==> config.mk <==
export PLATFORM = ihp-sg13g2
export DESIGN_NAME = ram_write_arbiter
export DESIGN_NICKNAME = d
export VERILOG_FILES = /design/src/rtl/ram_write_arbiter.sv
export SDC_FILE = /design/constraint.sdc
export NUM_CORES = 1
export LEC_CHECK = 0
export BUFFER_PORTS_ARGS = -buffer_cell sg13g2_buf_2
export CELL_PAD_IN_SITES_DETAIL_PLACEMENT = 1
export CELL_PAD_IN_SITES_GLOBAL_PLACEMENT = 2
export CORE_MARGIN = 20
export CORE_UTILIZATION = 29
export CTS_BUF_LIST = sg13g2_buf_8
export CTS_CLUSTER_SIZE = 8
export DETAILED_ROUTE_END_ITERATION = 16
export MAX_ROUTING_LAYER = Metal4
export PLACE_DENSITY_LB_ADDON = 0.1
export SLEW_MARGIN = 20
export SYNTH_ARGS = -nofsm -noshare
export SYNTH_HDL_FRONTEND = slang
export SYNTH_SLANG_ARGS = --single-unit
==> constraint.sdc <==
create_clock -name CLK -period 2.4 [get_ports CLK]
set_input_delay 0.36 -clock CLK [delete_from_list [all_inputs] [get_ports CLK]]
set_output_delay 0.36 -clock CLK [all_outputs]
set_load 0.05 [all_outputs]
==> src/rtl/ram_write_arbiter.sv <==
// Round-robin arbiter for the single RAM write port, with registered write outputs.
// Define RAM_ARB_BURST_LOCK_EN to let a requester hold the port until its last beat.
module ram_write_arbiter #(
  parameter int NUM_REQ       = 3,
  parameter int ADDRESS_WIDTH = 13,
  parameter int DATA_WIDTH    = 64,
  parameter int DEPTH         = 16
) (
  input  logic                            CLK,
  input  logic                            RST,
  input  logic [NUM_REQ-1:0]              req,
  input  logic [NUM_REQ-1:0]              last,
  input  logic [NUM_REQ*ADDRESS_WIDTH-1:0] addr_in,
  input  logic [NUM_REQ*DATA_WIDTH-1:0]   data_in,
  output logic [NUM_REQ-1:0]              gnt,
  output logic                            WR_Enable,
  output logic [ADDRESS_WIDTH-1:0]        address_WR,
  output logic [DATA_WIDTH-1:0]           dataIn,
  output logic [2:0]                      owner,
  output logic                            locked,
  output logic                            err_oob
);

`ifdef RAM_ARB_BURST_LOCK_EN
  localparam logic LOCK_EN = 1'b1;
`else
  localparam logic LOCK_EN = 1'b0;
`endif

  localparam logic [ADDRESS_WIDTH:0] DEPTH_W = (ADDRESS_WIDTH+1)'(DEPTH);

  typedef enum logic {IDLE, LOCKED} state_t;

  state_t                   state;
  logic [2:0]               rr_ptr;
  logic [2:0]               win;
  logic                     win_valid;
  logic                     win_last;
  logic [ADDRESS_WIDTH-1:0] win_addr;
  logic [DATA_WIDTH-1:0]    win_data;

  always_comb begin
    win       = '0;
    win_valid = 1'b0;
    if (RST) begin
      if (state == LOCKED) begin
        for (int i = 0; i < NUM_REQ; i++)
          if (req[i] && 3'(i) == owner) begin
            win       = 3'(i);
            win_valid = 1'b1;
          end
      end else begin
        // Descending offsets so the requester closest to rr_ptr is written last and wins.
        for (int k = NUM_REQ-1; k >= 0; k--)
          for (int i = 0; i < NUM_REQ; i++)
            if (req[i] && i == (int'(rr_ptr) + k) % NUM_REQ) begin
              win       = 3'(i);
              win_valid = 1'b1;
            end
      end
    end
  end

  always_comb begin
    gnt      = '0;
    win_last = 1'b0;
    win_addr = '0;
    win_data = '0;
    for (int i = 0; i < NUM_REQ; i++)
      if (win_valid && 3'(i) == win) begin
        gnt[i]   = 1'b1;
        win_last = last[i] | ~LOCK_EN;
        win_addr = addr_in[i*ADDRESS_WIDTH +: ADDRESS_WIDTH];
        win_data = data_in[i*DATA_WIDTH +: DATA_WIDTH];
      end
  end

  always_ff @(posedge CLK) begin
    if (!RST) begin
      state      <= IDLE;
      rr_ptr     <= '0;
      owner      <= '0;
      locked     <= 1'b0;
      WR_Enable  <= 1'b0;
      address_WR <= '0;
      dataIn     <= '0;
      err_oob    <= 1'b0;
    end else begin
      WR_Enable <= 1'b0;
      if (win_valid) begin
        owner <= win;
        if ({1'b0, win_addr} < DEPTH_W) begin
          WR_Enable  <= 1'b1;
          address_WR <= win_addr;
          dataIn     <= win_data;
        end else begin
          err_oob <= 1'b1;
        end
        if (win_last) begin
          state  <= IDLE;
          locked <= 1'b0;
          rr_ptr <= (win == 3'(NUM_REQ-1)) ? 3'd0 : win + 3'd1;
        end else begin
          state  <= LOCKED;
          locked <= 1'b1;
        end
      end
    end
  end

endmodule

After elaboration in Yosys (flattened, before gate mapping):

Cells that the tools add are included.

* register bits after elaboration: 86
* input port bits: 239
* output and inout bits: 86

* $add $sub $neg: 3
* divide/modulo/power cells: 3
* $lt $le $gt $ge: 1
* equal/unequal tests: 11
* muxes and demuxes: 40
* bitwise operators: 1
* reduce and logical (&&, ||, !) cells: 24

Operators with widths (number)
* 2-to-1 mux 64 bit: 3
* equality test 2 x 32 -> 1 bit (first input constant): 3
* equality test 3 x 32 -> 1 bit (first input constant): 3
* logical NOT 32 bit: 3
* remainder unit 32 x 3 -> 32 bit (second input constant): 2
* 2-to-1 mux 13 bit: 3
* 2-to-1 mux 3 bit: 11
* remainder unit 4 x 3 -> 32 bit (second input constant): 1
* 2-to-1 mux 1 bit: 23
* logical AND 1 bit: 15
* < comparator 13 x 5 -> 1 bit (second input constant): 1
* AND reduction 2 bit: 4
* equality test 1 x 3 -> 1 bit (first input constant): 2
* equality test 2 x 3 -> 1 bit (first input constant): 2
* logical NOT 3 bit: 2
* adder 3 x 1 -> 4 bit (second input constant): 1
* adder 3 x 2 -> 4 bit (second input constant): 1
* adder 3 x 1 -> 3 bit (second input constant): 1
* equality test 3 x 2 -> 1 bit (second input constant): 1
* inverter 1 bit: 1

Logic depth before layout (Yosys ltp):

Gate-level depths: netlist of run 1.

* depth in word-level cells: 22
* gate-level depth with buffers: 12
* mapped depth without buffers: 7

Worst setup path after synthesis of run 1:

No wires, ideal clock.

* path type: input to output
* start point: input req[1]
* end point: output gnt[0]
* arrival: 1.243 ns
* data required time: 2.040 ns
* path slack: 0.797 ns
* cell stages on the path: 8
* path buffers: 3
* cell sequence: buf_2 nand2b_1 a21oi_1 nor4_2 nand3_1 buf_2 buf_2 inv_1

* word-level cells in the longest chain between the ends: 14
* elaborated cells on any way between the ends: 31

Ends and longest elaborated chain
* from (decl): RTL line 11 `input logic [NUM_REQ-1:0] req,`
* logical AND 1 bit: RTL line 56 `if (req[i] && i == (int'(rr_ptr) + k) % NUM_REQ) begin`
* 2-to-1 mux 1 bit: RTL line 56
* 2-to-1 mux 3 bit (7 in series): RTL line 56
* 2-to-1 mux 3 bit: RTL line 46 `if (state == LOCKED) begin`
* 2-to-1 mux 3 bit: RTL line 45 `if (RST) begin`
* logical NOT 3 bit: RTL line 70 `if (win_valid && 3'(i) == win) begin`
* logical AND 1 bit *: RTL line 70
* 2-to-1 mux 1 bit *: RTL line 70
* to (decl): RTL line 15 `output logic [NUM_REQ-1:0] gnt,`

Every way passes the cells marked *; elsewhere a longest branch is shown, timed or not.

Worst setup path after layout of run 1:

* start point: register owner[0]
* end point: output gnt[2]

* word-level cells in the longest chain between the ends: 9
* elaborated cells on any way between the ends: 18

Ends and longest elaborated chain
* from (decl): RTL line 19 `output logic [2:0] owner,`
* from (signal assigned): RTL line 91 `owner <= win;`
* equality test 1 x 3 -> 1 bit / logical NOT 3 bit (equally long branches): RTL line 48 `if (req[i] && 3'(i) == owner) begin`
* logical AND 1 bit: RTL line 48
* 2-to-1 mux 1 bit: RTL line 48
* 2-to-1 mux 3 bit / 2-to-1 mux 1 bit (equally long branches): RTL line 48
* 2-to-1 mux 3 bit / 2-to-1 mux 1 bit (equally long branches): RTL line 46, 48
* 2-to-1 mux 3 bit / 2-to-1 mux 1 bit (equally long branches): RTL line 45, 46
* equality test 2 x 3 -> 1 bit / 2-to-1 mux 1 bit (equally long branches): RTL line 70, 45
* logical AND 1 bit *: RTL line 70
* 2-to-1 mux 1 bit *: RTL line 70

Marks and branches as above.

==> run metrics, run 1 <==
post-synth top area cell dfrbpq_1; worst skew pair latency 240 ps; WHS Path Cells 1; switching pwr 0.000750 W; # fillers 2207; top_reg_cell synth dfrbpq_1; sw frac a little over a fifth; Int Pwr 0.00274 W; antenna violations before repair 0; PwrDens 273 nW/um^2; diode count 0; capture point of the worst reg-to-reg path dataIn[18]; GR Layer Usage Metal4 0.134%; global-route Metal2 utilization 19.2%; antenna-violating nets left 0; post-route total power 0.00350 W; Worst Path Required 2040 ps; GRT busiest layer Metal2; max-fanout violation count 1; drt pass-1 iters 4; Finish-stage setup viols 0; Hold/Removal Path Class reg -> reg; worst path bufs/invs 6; most frequent cells in the layout 323 x buf_2, 86 x inv_1, 83 x dfrbpq_1, 83 x tiehi, 73 x and2_1; CP Max Fanout 8; Worst Min Path Start address_WR[8]; sequential share of power between 50% and 60%; TAP cells 0; Metal2 Wirelength approximately 15000 um; failing checks fanout limit; post-CTS resize count 0; Longest Clk Path Bufs 2; Synth Cell Area slightly below 9000 sq um; Avg Inst Size Synth about 16 sq um; flop2flop setup slack 430 ps; crit start category flop; Metal3 WL 13900 um; WHS between 200 and 300 ps; register bit total from synthesis 83; TNS Setup 0 ps; # port buffers 320; relative slew slack 83.7%; combinational share of power 17.0%; CP max stage cell dfrbpq_1; Max Cap Viol 0; fin crit period 2150 ps; leakage 1040 nW; row cnt 45; status finished with violations; clock share of power 26.4%; Max IR drop VDD 0.00231 V; Hold-fix buffers, CTS 0; # IOs 325; Final Skew 6.36 ps; vias per inst 5.04; multi-input logic area between 3000 and 4000 sq um; Hold Path Sink address_WR[8]; total track usage 11.3%; synth warn 1; Mapped Cells 546; area grow syn2layout 43.5%; cts bufs inserted 17; vias in the first global route 5783; Reg-to-Reg Start owner[0]; Hold Fails Final Rpt 0; largest net degree at the start of global routing 17; via count ~5000; DRT iter0 DRCs about 170; Synth area leaders dfrbpq_1 46%, mux2_1 14%, a22oi_1 8.3%, and2_1 7.4%, o21ai_1 7.2%; Detail Placement HPWL approximately 25000 um; Routed Wire Length 29200 um; layout cell share with drive strength beyond 1 34.4%; fin nets roughly 1200; Die Wd around 220 um; max-slew violations 0; fmax 466 MHz; Critical Path Max Stage Delay about 240 ps; CP Capture Type output pin; Final GP Congestion 0.776; Post-Route Utilization between 40% and 50%; H-tree levels 4; post-CTS setup repair buffer count 0; FF-to-FF path depth 10; DIE HEIGHT 216 um; crit-path cells buf_1, nor2b_1, o21ai_1, a21o_1, inv_2, buf_1, buf_1, buf_1, buf_2; register area share after synthesis 45.5%; TritonCTS clock tree built; Metal4 routed WL 265 um; wire per inst 29.4 um; root buf cell buf_8; Starting Density 30.0%; top-area cell type share of the netlist area 45.5%; Die Area 46400 sq um; Clock transition at path regs around 30 ps; CP dominant cell by count buf_1; Metal3 usage roughly 14%; Cell variety after synth 30; WS Path Type reg -> out; RSZ-0062 raised after global routing false; CP top delay family buffers and inverters; clock tree sinks 83; most common cell after layout, fill and taps aside buf_2; Tightest Pin Transition 410 ps; final worst-path cycle share 89.4%; register area 4070 sq um; CP arrival between 1500 and 2000 ps; first-pass GRT wire length 41700 um; Congestion Overflow GR 0; # DRC 0; Core Area 29800 sq um
==> sequential cells by signal, indices dropped and copies added (netlist names) <==
register and flops:
rr_ptr 1, state 1, address_WR 13, err_oob 1
WR_Enable 1, owner 2, dataIn 64
==> synthesized netlist by cell type, types with 2 or more instances <==
| library cell | n |
|---|---|
| a21o_1 | 2 |
| a21oi_1 | 4 |
| a221oi_1 | 2 |
| a22oi_1 | 68 |
| and2_1 | 73 |
| and3_1 | 11 |
| buf_1 | 25 |
| buf_16 | 3 |
| buf_2 | 12 |
| buf_4 | 5 |
| buf_8 | 2 |
| dfrbpq_1 | 83 |
| inv_1 | 73 |
| mux2_1 | 68 |
| nand2_1 | 5 |
| nand2b_1 | 3 |
| nand3_1 | 8 |
| nand4_1 | 3 |
| nor2_1 | 5 |
| nor2b_1 | 3 |
| nor3_1 | 6 |
| nor4_1 | 3 |
| o21ai_1 | 71 |
| or3_1 | 2 |
==> through the flow <==
step	instance area, sq um	setup WS [ps]	cells
after detailed placement	12300	345	964
after global placement	12300	439	964
after global routing	12800	96.2	994
final	12800	253	994
after CTS	12800	217	994
after floorplan	9530	797	628
==> worst max-delay path by stage <==
stage	slack (ps)	startpoint	end	cells after the start
2_1_floorplan	800	req[1]	gnt[0]	8
3_3_place_gp	440	req[0]	dataIn[16]	10
3_5_place_dp	350	req[0]	dataIn[16]	10
4_1_cts	220	owner[0]	gnt[2]	9
5_1_grt	100	owner[0]	gnt[2]	9
6_report	250	owner[0]	gnt[2]	9
==> layout make-up <==
class	count	area share (%)
Sequential cell	83	31.7
Multi-Input combinational cell	340	30.4
Timing Repair Buffer	383	26.3
Tie cell	84	4.76
Inverter	74	3.16
Clock buffer	17	3.13
Clock inverter	13	0.552
==> layer usage <==
metal	vias to the layer above	part of all wire, %
Metal1	2743	-
Metal4	0	0.91
Metal3	33	48
Metal2	2231	51
Metal5	-	0
==> power by group through the flow <==
stage          sequential (W)  combinational [W]  clock, W
2_1_floorplan         0.00209           0.000260         0
6_report              0.00198           0.000593  0.000924
4_1_cts               0.00198           0.000599  0.000959
3_5_place_dp          0.00200           0.000597         0
5_1_grt               0.00198           0.000648   0.00101
3_3_place_gp          0.00200           0.000586         0
==> cells by family after synthesis <==
kind of cell	count (synthesis)	synth area share [%]
and+or+nand+nor	125	13.3
buffers and inverters	121	10.6
other	2	0.163
DFF	83	45.5
AOI/OAI and AO/OA	147	16.5
muxes	68	13.8
(Power assumes the default switching activity.)
==> inputs of run 2 (changes only) <==
==> constraint.sdc (replaced) <==
create_clock -name CLK -period 2.65 [get_ports CLK]
set_input_delay 0.3975 -clock CLK [delete_from_list [all_inputs] [get_ports CLK]]
set_output_delay 0.3975 -clock CLK [all_outputs]
set_load 0.05 [all_outputs]
==> run metrics, run 2 (synthesis results as in run 1) <==
vias per inst 5.08 (was 5.04); final worst-path cycle share 85.5%; CP Capture Type output pin (unchanged); antenna violations before repair 0 (unchanged); Critical Path Max Stage Delay 240 ps (about the same); worst setup margin 384 ps (was 253 ps); TAP cells 0 (unchanged); # IOs 325 (unchanged); Final GP Congestion 0.773 (was 0.776); Die Area 46400 sq um (unchanged); FF-to-FF path depth 9 (was 10); capture point of the worst reg-to-reg path dataIn[35] (was dataIn[18]); Metal3 WL 14000 um (was 13900 um); max-slew violations 0 (unchanged); clock tree sinks 83 (unchanged); Congestion Overflow GR 0 (unchanged); crit start category flop (unchanged); PwrDens 247 nW/um^2 (was 273 nW/um^2); flop2flop setup slack 700 ps (was 430 ps); largest net degree at the start of global routing 17 (unchanged); via count 5023 (was 5007); Max IR drop VDD 0.00161 V (was 0.00231 V); layout cell share with drive strength beyond 1 35.1% (was 34.4%); Largest Register dataIn (unchanged); post-CTS setup repair buffer count 0 (unchanged); TritonCTS clock tree built (unchanged); vias in the first global route 5724 (was 5783); post-CTS resize count 0 (unchanged); status finished with violations (unchanged); timing endpoint of the critical path gnt[2] (unchanged); Hold/Removal Path Class reg -> reg (unchanged); cts bufs inserted 17 (unchanged); Detail Placement HPWL 25400 um (about the same); H-tree levels 4 (unchanged); Hold Fails Final Rpt 0 (unchanged); diode count 0 (unchanged); failing checks fanout limit (unchanged); crit-path cells buf_1, and2_1, a21oi_1, a21o_1, inv_2, buf_1, buf_1, buf_1, buf_2 (was buf_1, nor2b_1, o21ai_1, a21o_1, inv_2, buf_1, buf_1, buf_1, buf_2); fin crit period 2270 ps; Hold-fix buffers, CTS 0 (unchanged); most common cell after layout, fill and taps aside buf_2 (unchanged); # port buffers 320 (unchanged); Starting Density 30.0% (unchanged); Tightest Pin Transition 426 ps (was 410 ps); relative slew slack 83.0% (was 83.7%); CP Max Fanout 8 (unchanged); worst setup path startpoint owner[0] (unchanged); leakage 1040 nW (about the same); DIE HEIGHT 216 um (unchanged); max reg flops 64 (unchanged); Longest Clk Path Bufs 2 (unchanged); Die Wd 216 um (unchanged); total track usage 11.1% (was 11.3%); Final Skew 3.21 ps (was 6.36 ps); area grow syn2layout 43.3% (was 43.5%); most frequent cells in the layout 327 x buf_2, 86 x inv_1, 83 x dfrbpq_1, 83 x tiehi, 73 x and2_1 (was 323 x buf_2, 86 x inv_1, 83 x dfrbpq_1, 83 x tiehi, 73 x and2_1); Finish-stage setup viols 0 (unchanged); DRT iter0 DRCs 140 (was 166); max-fanout violation count 1 (unchanged); Routed Wire Length 29000 um (was 29200 um); wire per inst 29.3 um (was 29.4 um); WS Path Type reg -> out (unchanged); root buf cell buf_8 (unchanged); Worst Path Required 2250 ps (was 2040 ps); first-pass GRT wire length 41300 um (was 41700 um); fin nets 1217 (was 1222); # DRC 0 (unchanged); pre-CTS WS 483 ps (was 345 ps); TNS Setup 0 ps (unchanged); Clock transition at path regs 30 ps (about the same); Max Cap Viol 0 (unchanged); fmax 441 MHz; Metal2 Wirelength 14800 um (was 15000 um); drt pass-1 iters 4 (unchanged); Regs by FF count dataIn x64, address_WR x13, owner x2 (unchanged); row cnt 45 (unchanged); Metal4 routed WL 157 um (was 265 um); CP max stage cell dfrbpq_1 (unchanged); worst skew pair latency 230 ps (was 240 ps); RSZ-0062 raised after global routing false (unchanged); CP dominant cell by count buf_1 (unchanged); # fillers 2211 (was 2207); Core Area 29800 sq um (unchanged); antenna-violating nets left 0 (unchanged); CP arrival 1870 ps (was 1790 ps); Reg-to-Reg Start owner[0] (unchanged)
run 2: changes by cell type in the layout (fill, tap and decap cells not counted), sizes merged:
cell	delta
buf	-5
run 2: worst max-delay path, delay by kind of cell, from the launching register on:
family / cells / cell delay, ps
buffers and inverters: 6 / 1030
AND/OR/NAND/NOR: 1 / 120
flip-flops: 1 / 240
AO/OA/AOI/OAI: 2 / 260
run 2: layout make-up:
type | instances | area, sq um | share of cell area [%]
clock buffers | 17 | 401 | 3.13
clock inverters | 13 | 70.8 | 0.553
inverters | 74 | 405 | 3.16
multi-input cells | 340 | 3900 | 30.5
flip-flops and latches | 83 | 4070 | 31.8
tie cells | 84 | 610 | 4.76
repair buffers | 378 | 3340 | 26.1
run 2: worst min path at each step:
stage,start,to,depth (start not counted)
after floorplan,rr_ptr[0],rr_ptr[0],2
after global placement,address_WR[11],address_WR[11],1
after detailed placement,address_WR[9],address_WR[9],1
after CTS,address_WR[9],address_WR[9],1
after global routing,address_WR[8],address_WR[8],1
final,address_WR[9],address_WR[9],1
run 2: power by group:
part / switching (W) / total [W] / internal, W
Combinational: 0.000307 / 0.000538 / 0.000231
Sequential: 0.0000188 / 0.00179 / 0.00177
Clock: 0.000343 / 0.000825 / 0.000482
Total: 0.000668 / 0.00315 / 0.00249
run 2: per-layer routing:
layer	global-route usage, %	share of wire [%]
Metal2	18.6	51
Metal3	13.9	48
Metal4	0	0.54
Metal5	-	0
run 2: stage by stage:
step	util (%)	hold WS [ps]	instances	total power (W)	cell area, sq um
5_1_grt	42.9	297	989	0.00329	12800
6_report	42.9	278	989	0.00315	12800
2_1_floorplan	-	278	628	0.00213	9530
3_5_place_dp	41.4	274	959	0.00235	12300
4_1_cts	42.9	283	989	0.00320	12800
3_3_place_gp	41.4	268	959	0.00234	12300
==> inputs of run 3 (changes only) <==
--- a/config.mk
+++ b/config.mk
@@ -6,7 +6,7 @@
 export NUM_CORES = 1
 export LEC_CHECK = 0
 export BUFFER_PORTS_ARGS = -buffer_cell sg13g2_buf_2
-export CELL_PAD_IN_SITES_DETAIL_PLACEMENT = 1
+export CELL_PAD_IN_SITES_DETAIL_PLACEMENT = 0
 export CELL_PAD_IN_SITES_GLOBAL_PLACEMENT = 2
 export CORE_MARGIN = 20
 export CORE_UTILIZATION = 29
==> run metrics, run 3 (synthesis results as in run 1) <==
diode count 0 (unchanged); antenna violations before repair 0 (unchanged); Placed Instances 959 (unchanged); Max Cap Viol 0 (unchanged); max-fanout violation count 1 (unchanged); DRT iter0 DRCs 136 (was 140); leakage 1120 nW (was 1040 nW); Longest Clk Path Bufs 2 (unchanged); FF-to-FF path depth 9 (unchanged); Largest Register dataIn (unchanged); via count 4890 (was 5023); most frequent cells in the layout 327 x buf_2, 86 x inv_1, 83 x dfrbpq_1, 83 x tiehi, 73 x and2_1 (unchanged); DIE HEIGHT 216 um (unchanged); Detail Placement HPWL 23700 um (was 25400 um); CP arrival 1840 ps (was 1870 ps); Routed Wire Length 27600 um (was 29000 um); register area 4070 sq um (unchanged); # port buffers 320 (unchanged); worst skew pair latency 230 ps (about the same); max-slew violations 0 (unchanged); Max IR drop VDD 0.00389 V (was 0.00161 V); failing checks fanout limit (unchanged); TNS Setup 0 ps (unchanged); multi-input logic area 3900 sq um (unchanged); crit-path cells buf_1, and2_1, a21oi_1, a21o_1, inv_2, buf_1, buf_1, buf_1, buf_2 (unchanged); Hold-fix buffers, CTS 0 (unchanged); Die Wd 216 um (unchanged); crit start category flop (unchanged); post-CTS resize count 0 (unchanged); post-route total power 0.00315 W (about the same); CP dominant cell by count buf_1 (unchanged); Die Area 46400 sq um (unchanged); relative slew slack 81.5% (was 83.0%); drt pass-1 iters 4 (unchanged); Regs by FF count dataIn x64, address_WR x13, owner x2 (unchanged); vias in the first global route 5488 (was 5724); wire per inst 27.9 um (was 29.3 um); CP Capture Type output pin (unchanged); total track usage 10.6% (was 11.1%); vias per inst 4.94 (was 5.08); Starting Density 30.0% (unchanged); # IOs 325 (unchanged); Final Skew 2.51 ps (was 3.21 ps); Hold/Removal Path Class reg -> reg (unchanged); status finished with violations (unchanged); TritonCTS clock tree built (unchanged); # fillers 1934 (was 2211); Finish-stage setup viols 0 (unchanged); H-tree levels 4 (unchanged); PwrDens 246 nW/um^2 (was 247 nW/um^2); Final GP Congestion 0.773 (unchanged); layout cell share with drive strength beyond 1 35.1% (unchanged); largest net degree at the start of global routing 17 (unchanged); Congestion Overflow GR 0 (unchanged); WS Path Type reg -> out (unchanged); most common cell after layout, fill and taps aside buf_2 (unchanged); Post-Route Utilization 42.9% (unchanged); row cnt 45 (unchanged); Worst Path Required 2250 ps (about the same); Tightest Pin Transition 465 ps (was 426 ps); final worst-path cycle share 84.4% (was 85.5%); WHS Path Cells 1 (unchanged); fin cells 989 (unchanged); Core Area 29800 sq um (unchanged); fmax 447 MHz (was 441 MHz); cts bufs inserted 17 (unchanged); Clock transition at path regs 30 ps (about the same); antenna-violating nets left 0 (unchanged); # DRC 0 (unchanged); max reg flops 64 (unchanged); first-pass GRT wire length 39300 um (was 41300 um); fin crit period 2240 ps (was 2270 ps); Hold Fails Final Rpt 0 (unchanged); fin nets 1217 (unchanged); root buf cell buf_8 (unchanged); CP max stage cell dfrbpq_1 (unchanged); clock tree sinks 83 (unchanged); Critical Path Max Stage Delay 240 ps (about the same); area grow syn2layout 43.3% (unchanged); RSZ-0062 raised after global routing false (unchanged); post-CTS setup repair buffer count 0 (unchanged); CP Max Fanout 8 (unchanged); TAP cells 0 (unchanged)
-- run 3: cell counts in the layout (fill, tap and decap cells not counted) --
No cell type changed its count.
-- run 3: worst max-delay path: cells and delay by family, from the launching register on --
kind | cells | cell delay (ps)
DFF | 1 | 240
and+or+nand+nor | 1 | 110
buffers and inverters | 6 | 1000
AOI/OAI and AO/OA | 2 | 250
-- run 3: final timing paths --
path	endpoint	slack (ps)	from
worst max register to register	dataIn[10]	650	owner[0]
worst max-delay path	gnt[2]	410	owner[0]
worst min register to register	address_WR[11]	280	address_WR[11]
worst min-delay path	address_WR[11]	280	address_WR[11]
-- run 3: power by group --
part / internal (W) / switching, W
Combinational: 0.000231 / 0.000303
Sequential: 0.00177 / 0.0000184
Clock: 0.000482 / 0.000346
-- run 3: per-stage QoR --
| step | hold slack [ps] | cell area (sq um) | setup slack [ps] |
|---|---|---|---|
| final | 279 | 12800 | 413 |
| after global routing | 295 | 12800 | 225 |
| after CTS | 280 | 12800 | 363 |
| after detailed placement | 271 | 12300 | 468 |
| after global placement | 268 | 12300 | 510 |
| after floorplan | 278 | 9530 | 972 |
-- run 3: area by class of cell --
cell class	instances	area share, %
clock buffers	17	3.13
clock inverters	13	0.553
inverters	74	3.16
multi-input cells	340	30.5
flip-flops and latches	83	31.8
tie cells	84	4.76
repair buffers	378	26.1
-- run 3: routing by layer --
| layer | wire [um] | global-route usage [%] | vias to the layer above |
|---|---|---|---|
| Metal4 | 129 | 0 | 0 |
| Metal1 | - | - | 2728 |
| Metal3 | 13500 | 13.7 | 28 |
| Metal5 | 0 | - | - |
| Metal2 | 13900 | 17.4 | 2134 |
